==> config.mk <==
export PLATFORM = ihp-sg13g2
export DESIGN_NAME = ca_correlator
export DESIGN_NICKNAME = d
export VERILOG_FILES = /design/src/rtl/ca_pkg.sv /design/src/rtl/ca_accum_lane.sv /design/src/rtl/ca_correlator.sv
export SDC_FILE = /design/constraint.sdc
export NUM_CORES = 1
export LEC_CHECK = 0
export BUFFER_PORTS_ARGS = -buffer_cell sg13g2_buf_2
export CAP_MARGIN = 20
export CORE_MARGIN = 20
export CORE_UTILIZATION = 25
export CTS_BUF_LIST = sg13g2_buf_4
export CTS_CLUSTER_SIZE = 6
export DETAILED_ROUTE_END_ITERATION = 16
export HOLD_SLACK_MARGIN = 0.03
export PLACE_DENSITY = 0.48
export SLEW_MARGIN = 15
export SYNTH_ARGS = -nofsm -noshare
export SYNTH_HDL_FRONTEND = slang
export SYNTH_SLANG_ARGS = --single-unit
==> constraint.sdc <==
create_clock -name clk -period 1.6 [get_ports clk]
set_input_delay 0.32 -clock clk [delete_from_list [all_inputs] [get_ports clk]]
set_output_delay 0.32 -clock clk [all_outputs]
set_load 0.01 [all_outputs]
==> src/rtl/ca_pkg.sv <==
// Shared constants, output-register states and the chip-sign helper for the C/A correlator.
package ca_pkg;

    localparam int unsigned CA_LEN    = 1023;
    localparam int unsigned CS_W      = 10;
    localparam int unsigned CNT_W     = 11;
    localparam int unsigned NUM_TAPS  = 3;
    localparam int unsigned MAX_ACC_W = 32;

    localparam int unsigned TAP_EARLY  = 0;
    localparam int unsigned TAP_PROMPT = 1;
    localparam int unsigned TAP_LATE   = 2;

    // Prompt chip index 0 lines up with this generator index.
    localparam logic [CS_W-1:0] EPOCH_IDX = 10'd1;

    typedef enum logic {
        S_EMPTY = 1'b0,
        S_FULL  = 1'b1
    } out_state_e;

    // Chip 0 -> +sample, chip 1 -> -sample; sample arrives already sign-extended
    // to the wide type, so negating the most negative input cannot wrap.
    function automatic logic signed [MAX_ACC_W-1:0] chip_sign(
        input logic                        chip,
        input logic signed [MAX_ACC_W-1:0] sample_ext
    );
        return chip ? -sample_ext : sample_ext;
    endfunction

endpackage

==> src/rtl/ca_accum_lane.sv <==
// One signed correlation accumulator: sums chip-signed samples, restarting on each epoch boundary.
module ca_accum_lane
    import ca_pkg::*;
#(
    parameter int unsigned SAMPLE_W = 3,
    parameter int unsigned ACC_W    = SAMPLE_W + 10
) (
    input  logic                       clk,
    input  logic                       reset,
    input  logic                       code_bit_i,
    input  logic signed [SAMPLE_W-1:0] sample_i,
    input  logic                       valid_i,
    input  logic                       load_i,
    output logic signed [ACC_W-1:0]    sum_o
);

    logic signed [ACC_W-1:0] prod;
    logic signed [ACC_W-1:0] acc_d;
    logic signed [ACC_W-1:0] acc_q;

    // Product of this cycle; a boundary starts the new epoch with it instead of adding.
    always_comb begin
        prod = '0;
        if (valid_i) begin
            prod = ACC_W'(chip_sign(code_bit_i, MAX_ACC_W'(sample_i)));
        end
        acc_d = load_i ? prod : (acc_q + prod);
    end

    // Accumulator register.
    always_ff @(posedge clk) begin
        if (!reset) begin
            acc_q <= '0;
        end else begin
            acc_q <= acc_d;
        end
    end

    // At a boundary cycle this holds the complete total of the epoch just ended.
    assign sum_o = acc_q;

endmodule

==> src/rtl/ca_correlator.sv <==
// Early/prompt/late C/A code correlator with per-epoch dump register and valid/ready handshake.
module ca_correlator
    import ca_pkg::*;
#(
    parameter int unsigned SAMPLE_W = 3,
    parameter int unsigned ACC_W    = SAMPLE_W + 10
) (
    input  logic                       clk,
    input  logic                       reset,
    input  logic                       ca_bit,
    input  logic [CS_W-1:0]            code_shift,
    input  logic                       sample_valid,
    input  logic signed [SAMPLE_W-1:0] i_sample,
    input  logic signed [SAMPLE_W-1:0] q_sample,
    output logic signed [ACC_W-1:0]    dump_ie,
    output logic signed [ACC_W-1:0]    dump_qe,
    output logic signed [ACC_W-1:0]    dump_ip,
    output logic signed [ACC_W-1:0]    dump_qp,
    output logic signed [ACC_W-1:0]    dump_il,
    output logic signed [ACC_W-1:0]    dump_ql,
    output logic [CNT_W-1:0]           dump_count,
    output logic                       dump_valid,
    input  logic                       dump_ready,
    output logic                       overrun
);

    // A full epoch of extreme samples must fit in the accumulator and the helper's width.
    if ((ACC_W < SAMPLE_W + $clog2(CA_LEN + 1)) || (ACC_W > MAX_ACC_W)) begin : g_acc_w_check
        $error("ca_correlator: ACC_W out of range");
    end

    logic                    ca_d1_q, ca_d2_q;
    logic                    armed_q, armed_d;
    logic                    overrun_q, overrun_d;
    logic [CNT_W-1:0]        cnt_q, cnt_d;
    out_state_e              state_q, state_d;
    logic                    boundary;
    logic                    offer;
    logic                    load_dump;
    logic [NUM_TAPS-1:0]     tap_chip;
    logic signed [ACC_W-1:0] sum_i [NUM_TAPS];
    logic signed [ACC_W-1:0] sum_q [NUM_TAPS];
    logic signed [ACC_W-1:0] dump_i_q [NUM_TAPS];
    logic signed [ACC_W-1:0] dump_q_q [NUM_TAPS];
    logic [CNT_W-1:0]        dump_cnt_q;

    assign boundary = (code_shift == EPOCH_IDX);
    assign offer    = boundary && armed_q;
    assign tap_chip = {ca_d2_q, ca_d1_q, ca_bit};

    // Six lanes: early/prompt/late replica against I and Q.
    for (genvar t = 0; t < NUM_TAPS; t++) begin : g_tap
        ca_accum_lane #(
            .SAMPLE_W (SAMPLE_W),
            .ACC_W    (ACC_W)
        ) u_lane_i (
            .clk        (clk),
            .reset      (reset),
            .code_bit_i (tap_chip[t]),
            .sample_i   (i_sample),
            .valid_i    (sample_valid),
            .load_i     (boundary),
            .sum_o      (sum_i[t])
        );

        ca_accum_lane #(
            .SAMPLE_W (SAMPLE_W),
            .ACC_W    (ACC_W)
        ) u_lane_q (
            .clk        (clk),
            .reset      (reset),
            .code_bit_i (tap_chip[t]),
            .sample_i   (q_sample),
            .valid_i    (sample_valid),
            .load_i     (boundary),
            .sum_o      (sum_q[t])
        );
    end

    // Valid-sample counter and arming; the first boundary after reset only arms.
    always_comb begin
        cnt_d   = boundary ? CNT_W'(sample_valid) : (cnt_q + CNT_W'(sample_valid));
        armed_d = armed_q | boundary;
    end

    // Output register next state: load, hold, drain or drop-with-overrun.
    always_comb begin
        state_d   = state_q;
        load_dump = 1'b0;
        overrun_d = overrun_q;
        case (state_q)
            S_EMPTY: begin
                if (offer) begin
                    load_dump = 1'b1;
                    state_d   = S_FULL;
                end
            end
            S_FULL: begin
                if (offer) begin
                    if (dump_ready) begin
                        load_dump = 1'b1;
                    end else begin
                        overrun_d = 1'b1;
                    end
                end else if (dump_ready) begin
                    state_d = S_EMPTY;
                end
            end
            default: state_d = S_EMPTY;
        endcase
    end

    // Control state: delay line, counter, arming, handshake state and sticky overrun.
    always_ff @(posedge clk) begin
        if (!reset) begin
            ca_d1_q   <= 1'b0;
            ca_d2_q   <= 1'b0;
            cnt_q     <= '0;
            armed_q   <= 1'b0;
            overrun_q <= 1'b0;
            state_q   <= S_EMPTY;
        end else begin
            ca_d1_q   <= ca_bit;
            ca_d2_q   <= ca_d1_q;
            cnt_q     <= cnt_d;
            armed_q   <= armed_d;
            overrun_q <= overrun_d;
            state_q   <= state_d;
        end
    end

    // Held dump payload; only changes when a new epoch is accepted into the register.
    always_ff @(posedge clk) begin
        if (!reset) begin
            for (int k = 0; k < NUM_TAPS; k++) begin
                dump_i_q[k] <= '0;
                dump_q_q[k] <= '0;
            end
            dump_cnt_q <= '0;
        end else if (load_dump) begin
            for (int k = 0; k < NUM_TAPS; k++) begin
                dump_i_q[k] <= sum_i[k];
                dump_q_q[k] <= sum_q[k];
            end
            dump_cnt_q <= cnt_q;
        end
    end

    assign dump_ie    = dump_i_q[TAP_EARLY];
    assign dump_qe    = dump_q_q[TAP_EARLY];
    assign dump_ip    = dump_i_q[TAP_PROMPT];
    assign dump_qp    = dump_q_q[TAP_PROMPT];
    assign dump_il    = dump_i_q[TAP_LATE];
    assign dump_ql    = dump_q_q[TAP_LATE];
    assign dump_count = dump_cnt_q;
    assign dump_valid = (state_q == S_FULL);
    assign overrun    = overrun_q;

endmodule

* Word level (Yosys, flattened, before mapping)
Memory sizes are Yosys's and may differ from the RTL's.
Cells that the tools add are included.
** Word-level totals
- Register bits :: 105
- RAM bits :: 78
- Output and inout port bits :: 91
- Logic and storage cells :: 75
- Memories :: 2
** Cells by class
- $add $sub $neg :: 9
- Equality and inequality tests :: 1
- Multiplexer cells :: 36
- Bitwise gates (word level) :: 10
- Reduce and logical (&&, ||, !) cells :: 3
** Memory list
- dump_i_q :: words 3, bits a word 13, read ports 3, clocked after memory_dff 0, write ports 3, RTL line ca_correlator.sv:43 : logic signed [ACC_W-1:0] dump_i_q [NUM_TAPS];
- dump_q_q :: words 3, bits a word 13, read ports 3, clocked after memory_dff 0, write ports 3, RTL line ca_correlator.sv:44 : logic signed [ACC_W-1:0] dump_q_q [NUM_TAPS];
** Operator list (number)
- two-way mux 13 bit :: 24
- adder 13 bit :: 6
- negation 3 -> 13 bit :: 2
- adder 11 x 1 -> 11 bit :: 1
- equality test 10 x 1 -> 1 bit, second input constant :: 1
- two-way mux 1 bit :: 10
- bitwise OR 1 bit :: 7
- case mux 1 bit (2 select lines) :: 2
- inverter 1 bit :: 3
- AND reduction 3 bit :: 1
- OR reduction 2 bit :: 1
- logical AND 1 bit :: 1

* Logic depth before layout (Yosys ltp)
Gate-level depths: netlist (run 1).
- Depth in word-level cells :: 8
- Depth in mapped cells :: 12
- Mapped depth without buffers :: 8

* By module
From an unflattened synthesis (run 1), not the netlist that was laid out.
** Second synthesis, totals
- Cells, all modules :: 1807
- Area total of the unflattened synthesis :: 24169.4 um2
** Modules (own cells, without submodules)
- ca_accum_lane :: instances 6, cells an instance 207, area each 2523.8 um2, sequential area each 636.9 um2
- ca_correlator :: instances 1, cells an instance 565, area each 9026.6 um2, sequential area each 5143.8 um2

* Worst setup path before layout (run 1)
OpenSTA, ideal clock, no wires.
- Path kind :: in2reg
- From :: input port i_sample[1]
- To :: register g_tap[2].u_lane_i.acc_q[8]
- Library setup time :: 0.121 ns
- Arrival :: 1.622 ns
- Data required time :: 1.479 ns
- Path slack :: -0.144 ns
- Stages on the path :: 10
- Path buffers :: 2
- Cell sequence :: buf_2 > o21ai_1 > mux2_1 > nor4_1 > or4_1 > buf_2 > nor2_1 > mux2_1 > a221oi_1 > nor2b_1
** On the way
- Longest elaborated chain between the ends :: 5
** Ends and longest elaborated chain
- start: declaration :: RTL line ca_correlator.sv:13 : input logic signed [SAMPLE_W-1:0] i_sample,
- negation 3 -> 13 bit :: RTL line ca_pkg.sv:28 : return chip ? -sample_ext : sample_ext;
- two-way mux 13 bit (*) :: RTL line ca_pkg.sv:28
- two-way mux 13 bit (*) :: RTL line ca_accum_lane.sv:24 : if (valid_i) begin
- adder 13 bit :: RTL line ca_accum_lane.sv:27 : acc_d = load_i ? prod : (acc_q + prod);
- two-way mux 13 bit (*) :: RTL line ca_accum_lane.sv:27
- end signal: assignment :: RTL line ca_accum_lane.sv:33 : acc_q <= '0;
- end signal: assignment :: RTL line ca_accum_lane.sv:35 : acc_q <= acc_d;
- end: declaration :: RTL line ca_accum_lane.sv:19 : logic signed [ACC_W-1:0] acc_q;
Mark *: on every way between the ends. The rest lies on a longest branch, timed or not.
A chain may end at the register's enable or synchronous reset.

* Worst setup path in the final report (run 1)
- From :: register ca_d2_q
- To :: register g_tap[2].u_lane_i.acc_q[6]
** On the way
- Longest elaborated chain between the ends :: 4
** Ends and longest elaborated chain
- start: declaration :: RTL line ca_correlator.sv:32 : logic ca_d1_q, ca_d2_q;
- start signal: assignment :: RTL line ca_correlator.sv:124 : ca_d2_q <= ca_d1_q;
- two-way mux 13 bit (*) :: RTL line ca_pkg.sv:28
- two-way mux 13 bit (*) :: RTL line ca_accum_lane.sv:24
- adder 13 bit :: RTL line ca_accum_lane.sv:27
- two-way mux 13 bit (*) :: RTL line ca_accum_lane.sv:27
Marked as above.

==> results.yml, run 1 <==
status:
  run_status: "finished with violations"
  violations: "fanout limit, setup timing"
cells_and_area:
  final_common_cell: "buf_1"
  final_cell_mix: "buf_1, tiehi, dfrbpq_1, buf_2, inv_1"
  post-route-util_pct: 32.82
  regArea_mm2: 0.008976
  final_area_mm2: 0.02820
  n_fill_cell: 5868
  nets: 2199
  drive_above_1_share_pct: 16.34
  antenna_cells: 0
  multi_input_area_mm2: 0.01098
  syn_to_final_growth_pct: 29.12
timing:
  max_slew_margin_pct: 87.09
  holdWs_ps: 119.1
  tightestPinTransition_ps: 323.8
  fin_skew_ps: 20.26
  finalMaxSlewViolations: 0
  grt_setup_unrepaired: "yes"
  setup_viol: 3
  fmax_ghz: 0.6212
  fin_ws_ps: -9.719
  period_share_pct: 100.6
  finalSetupTns_ps: -21.84
  final.min_clock_period_ps: 1610
  drv_fanout: 1
  hold_viol_final: 0
pwr:
  p_per_area_mw_per_mm2: 390.7
  p_total_mw: 11.02
  p_leak_nw: 3703
  ir_drop_v: 0.006800
grt:
  antenna_found_initial: 0
  track_usage_pct: 6.253
  grt_first_pass_wirelength_um: 82940
  grt-ovfl-total: 0
  grt_max_degree: 17
  grt_pass1_vias: 12670
placed_design:
  hpwl_um: 42280
  placed_cell_area_mm2: 0.02684
  port_buffers: 111
  place_congestion: 0.4857
floorplanning:
  pin_count: 112
  die_h_um: 335.5
  die-area_mm2: 0.1126
  core_mm2: 0.08592
  placementRows: 77
  initial_core_util_pct: 25.41
  die_w_um: 335.5
  n_tap_cell: 0
synth:
  ys_seq_area_share_pct: 41.06
  yosys.area_share.simple_pct: 25.31
  synth_area_mm2: 0.02184
  yosys_warnings: 1
  synth_cell_type_count: 33
  yosys.area_share.xor_xnor_pct: 3.923
  synth_mux_area_share_pct: 1.745
  synth_compound_area_share_pct: 18.08
  synth_comb_area_leader: "simple AND/OR/NAND/NOR gates"
  ys_ff_latch: 183
  syn_area_per_cell_um2: 13.88
  syn_inst: 1573
drt:
  vias: 12490
  wirelength_um: 53570
  antenna_left: 0
  metal2_length_um: 28780
  routedWlPerCell_um: 24.52
  drc_errors: 0
  wl_metal4_um: 1234
  first_pass_iters: 5
  route.metal3.wl_um: 23550
  drt-initial-drc-count: 662
  viasPerCell: 5.718
clock_network:
  clk_pin_slew_worst_paths_ps: 50
  cts_hold_buf: 0
  cts_buffers: 49
  clk_latency_ps: 480
  cts_tree: "done"
  clock_sinks: 183
  clockBufferDepth: 3
  root_buffer: "buf_4"
  htreeDepth: 5
flow_run:
  drv_cap: 0
worst_setup_path:
  crit_required_ps: 1960
  crit_arrival_ps: 1970
  cp-end-kind: "flop"
  path_class: "reg2reg"
  cp-start-kind: "flop"
  path_max_fanout: 7
worst_hold_path:
  hold_class: "in2reg"
==> final cells by class <==
class / count / area share (%)
clock inverters: 9 / 0.1737
multi-input cells: 1074 / 38.93
repair buffers: 542 / 19.03
flip-flops and latches: 183 / 31.83
tie cells: 183 / 4.710
clock buffers: 49 / 2.523
inverters: 145 / 2.799
==> Yosys cell counts, drive strengths merged <==
cell	instances	area share, %
buf	170	6.2
nand3	66	2.7
or2	13	0.54
or3	15	0.87
or4	2	0.13
nand3b	23	1.3
a22oi	123	6.1
and3	21	1.2
nor2b	21	0.87
nor4	33	1.6
mux2	21	1.7
and4	10	0.66
xor2	13	0.86
a221oi	33	2.2
dfrbpq	183	41
a21oi	92	3.9
nor2	135	4.5
xnor2	46	3.1
a21o	18	1.0
nand2	112	3.7
inv	145	3.6
nor3	54	2.3
o21ai	115	4.8
tiehi	1	0.033
nand4	33	1.6
nand2b	43	1.8
and2	32	1.3
==> kinds of logic after synthesis <==
kind of cell           Yosys count
flip-flops                     183
AND/OR/NAND/NOR                613
other                            1
XOR/XNOR                        59
buffers and inverters          315
AO/OA/AOI/OAI                  381
multiplexers                    21
==> critical path, stage by stage (launching register included) <==
cell and delay [ps]:
dfrbpq_2 210, buf_8 80, xor2_1 110, and4_1 210
nor3_2 50, a221oi_1 240, buf_2 180, buf_1 90
buf_1 60, buf_2 70, a21oi_2 50, nor3_2 90
nor2_1 50
==> per-layer routing <==
metal | GRT usage [%] | part of all wire (%)
Metal2 | 15.30 | 54
Metal3 | 10.19 | 44
Metal4 | 0.01891 | 2.3
Metal5 | 0 | 0
==> flip-flops by register name (all words and copies together) (netlist names) <==
register,cells
armed_q,1
ca_d1_q,1
ca_d2_q,1
cnt_q,11
dump_count,11
dump_i_q,39
dump_q_q,39
dump_valid,1
g_tap.u_lane_i.sum_o,39
g_tap.u_lane_q.sum_o,39
overrun,1
==> timing repair <==
action,4_1_cts,5_1_grt
setup endpoints to repair,23,49
cloned,0,0
pin swaps,11,49
resized for setup,11,57
setup buffers,10,22
==> power by group <==
| part | switching, mW | internal (mW) | total, mW |
|---|---|---|---|
| combinational | 1.09 | 0.882 | 1.98 |
| sequential | 0.190 | 6.47 | 6.66 |
| clock | 1.23 | 1.14 | 2.38 |
==> metrics by stage <==
step / instances / setup WS (ps)
after floorplan: 1755 / -109.0
after global placement: 2097 / -217.6
after detailed placement: 2098 / -303.1
after CTS: 2165 / -9.235
after global routing: 2185 / -160.8
final: 2185 / -9.719
==> worst paths after layout <==
path / slack [ps] / to / depth (start not counted) / from
worst max-delay path: -10 / g_tap[2].u_lane_i.sum_o[6]$_SDFF_PN0_ / 12 / ca_d2_q$_SDFF_PN0_
worst min-delay path: 120 / dump_valid$_SDFF_PN0_ / 3 / dump_ready
worst max register to register: -10 / g_tap[2].u_lane_i.sum_o[6]$_SDFF_PN0_ / 12 / ca_d2_q$_SDFF_PN0_
worst min register to register: 310 / dump_count[7]$_SDFFE_PN0P_ / 2 / cnt_q[7]$_SDFF_PP0_
No activity file was read; power rests on OpenSTA's default activity.
==> run 2: changes to the inputs <==
- ABC_AREA: default -> 1
- PLACE_DENSITY: 0.48 -> 0.49
==> run 2 against run 1 <==
  * Worst setup slack lost 290 ps
  * Critical path type unchanged
  * Maximum frequency shrank 15%
  * Die area shrank 14%
  * Critical path depth grew 10
  * Largest cell class is now registers
  * The run still ends with fanout limit, setup timing unresolved
==> results.yml, run 2 <==
synth:
  yosys_warnings: 1
  synth.most_common_cell: "nand2_1"
  synth_comb_area_leader: "simple AND/OR/NAND/NOR gates"
  synth_cell_type_count: 35
  synthTopCellsByArea: "dfrbpq_1, nand2_1, o21ai_1, a21oi_1, inv_1"
  syn_inst: 1295
  yosys.area_share.xor_xnor_pct: 4.262
  synth_flop_cell: "dfrbpq_1"
  yosys.area_share.simple_pct: 21.80
  ys_seq_area_share_pct: 48.74
  synth_area_mm2: 0.01839
  synth_compound_area_share_pct: 16.30
  ys_ff_latch: 183
  synth_area_leader_cell: "dfrbpq_1"
  synth_mux_area_share_pct: 0
  synth_top_cells_by_count: "nand2_1, dfrbpq_1, inv_1"
  syn_area_per_cell_um2: 14.20
  yosys.area.top_type_share_pct: 48.74
floorplanning:
  pin_count: 112
  die-area_mm2: 0.09687
  placementRows: 71
  die_w_um: 311.2
  n_tap_cell: 0
  initial_core_util_pct: 25.31
  die_h_um: 311.2
  core_mm2: 0.07266
cells_and_area:
  final_common_cell: "buf_1"
  nets: 2082
  post-route-util_pct: 35.34
  final_area_mm2: 0.02568
  antenna_cells: 0
  syn_to_final_growth_pct: 39.60
  final_cell_mix: "buf_1, nand2_1, inv_1, tiehi, dfrbpq_1"
  fin_cells: 2068
  drive_above_1_share_pct: 20.16
worst_setup_path:
  cp-start-kind: "flop"
  cp-end-kind: "flop"
  path_class: "reg2reg"
  path_max_fanout: 7
  crit_required_ps: 1900
  r2r_cells: 22
  crit_arrival_ps: 2200
worst_hold_path:
  hold_class: "in2reg"
  whs_path_depth: 3
grt:
  grt_first_pass_wirelength_um: 65100
  grt-ovfl-total: 0
  grt_max_degree: 17
  track_usage_pct: 5.651
  antenna_found_initial: 0
  grt_pass1_vias: 10250
timing:
  setup_viol: 27
  fin_skew_ps: 15.74
  final.min_clock_period_ps: 1897
  drv_fanout: 1
  tightestPinTransition_ps: 249.4
  finalMaxSlewViolations: 0
  fin_ws_ps: -297.0
  grt_setup_unrepaired: "yes"
  period_share_pct: 118.6
  max_slew_margin_pct: 90.05
  finalSetupTns_ps: -4047
  holdWs_ps: 165.1
  fmax_ghz: 0.5271
  hold_viol_final: 0
clock_network:
  htreeDepth: 5
  clockBufferDepth: 3
  clock_sinks: 183
  root_buffer: "buf_4"
  clk_pin_slew_worst_paths_ps: 60
  cts_buffers: 49
  cts_tree: "done"
  clk_latency_ps: 420
placed_design:
  hpwl_um: 31470
  pre_cts_ws_ps: -586.7
  port_buffers: 111
  placed_cell_area_mm2: 0.02353
  dp.cells: 1894
  place_congestion: 0.5013
drt:
  first_pass_iters: 4
  antenna_left: 0
  wirelength_um: 41640
  routedWlPerCell_um: 20.13
  drc_errors: 0
  drt-initial-drc-count: 459
  viasPerCell: 4.821
  vias: 9970
pwr:
  p_leak_nw: 3038
  p_total_mw: 10.44
  ir_drop_v: 0.007449
  p_per_area_mw_per_mm2: 406.5
status:
  run_status: "finished with violations"
  violations: "fanout limit, setup timing"
flow_run:
  drv_cap: 0
[run 2: cell count changes in the layout (fill, tap and decap cells not counted), sizes merged, moves of 29 or more]
cell / change
o21ai: +55
and2: -31
nor4: -32
a22oi: -122
buf: +44
nand2: +163
a221oi: -32
nand4: -29
inv: +48
nor3: -36
a21oi: +37
[run 2: path summary, 6_finish.rpt]
path,startpoint,end,slack (ps)
worst min-delay path,sample_valid,g_tap[2].u_lane_i.sum_o[0]$_SDFF_PN0_,170
worst max-delay path,ca_d1_q$_SDFF_PN0_,g_tap[1].u_lane_i.sum_o[2]$_SDFF_PN0_,-300
worst min register to register,g_tap[2].u_lane_q.sum_o[4]$_SDFF_PN0_,dump_q_q[0][30]$_SDFFCE_PN0P_,290
worst max register to register,ca_d1_q$_SDFF_PN0_,g_tap[1].u_lane_i.sum_o[2]$_SDFF_PN0_,-300
[run 2: layer usage]
metal	wire (um)	vias up	track usage [%]
Metal5	0	-	0
Metal4	907	0	0.07427
Metal1	-	5630	-
Metal2	23460	4216	14.39
Metal3	17280	124	8.720
[run 2: critical path, cell delays in order (launching register included)]
cell and delay, ps:
dfrbpq_2 210, inv_4 50, buf_8 80, a21oi_2 70
nand2_2 80, nor2_2 70, a21o_1 100, buf_1 80
buf_1 70, buf_1 60, buf_1 70, buf_1 70
buf_1 70, buf_1 60, buf_1 70, buf_1 80
buf_1 70, buf_1 60, buf_1 60, buf_1 60
buf_1 70, xnor2_1 90, a21oi_1 70
[run 2: area by class of cell]
cell class	count	area, um^2
sequential	183	8976
clock inverter	9	48.99
clock buffer	49	711.2
tie	183	1328
inverter	193	1121
timing repair buffer	586	5398
multi-input combinational	865	8092
fill	4862	46980
[run 2: cells by family after synthesis]
logic type / count (synthesis)
and+or+nand+nor: 493
AOI/OAI and AO/OA: 318
buffers and inverters: 246
DFF: 183
xor gates and xnor gates: 54
other: 1
[run 2: repair_timing]
item / 4_1_cts / 5_1_grt
pin swaps: 49 / 50
setup buffers: 132 / 42
hold buffers: 0 / 0
setup endpoints to repair: 26 / 54
resized for setup: 56 / 58
[run 2: report_power, final]
part           total (mW)  switching [mW]  internal (mW)
Sequential           6.62           0.141           6.48
Combinational        1.50           0.774          0.721
Clock                2.32            1.18           1.14
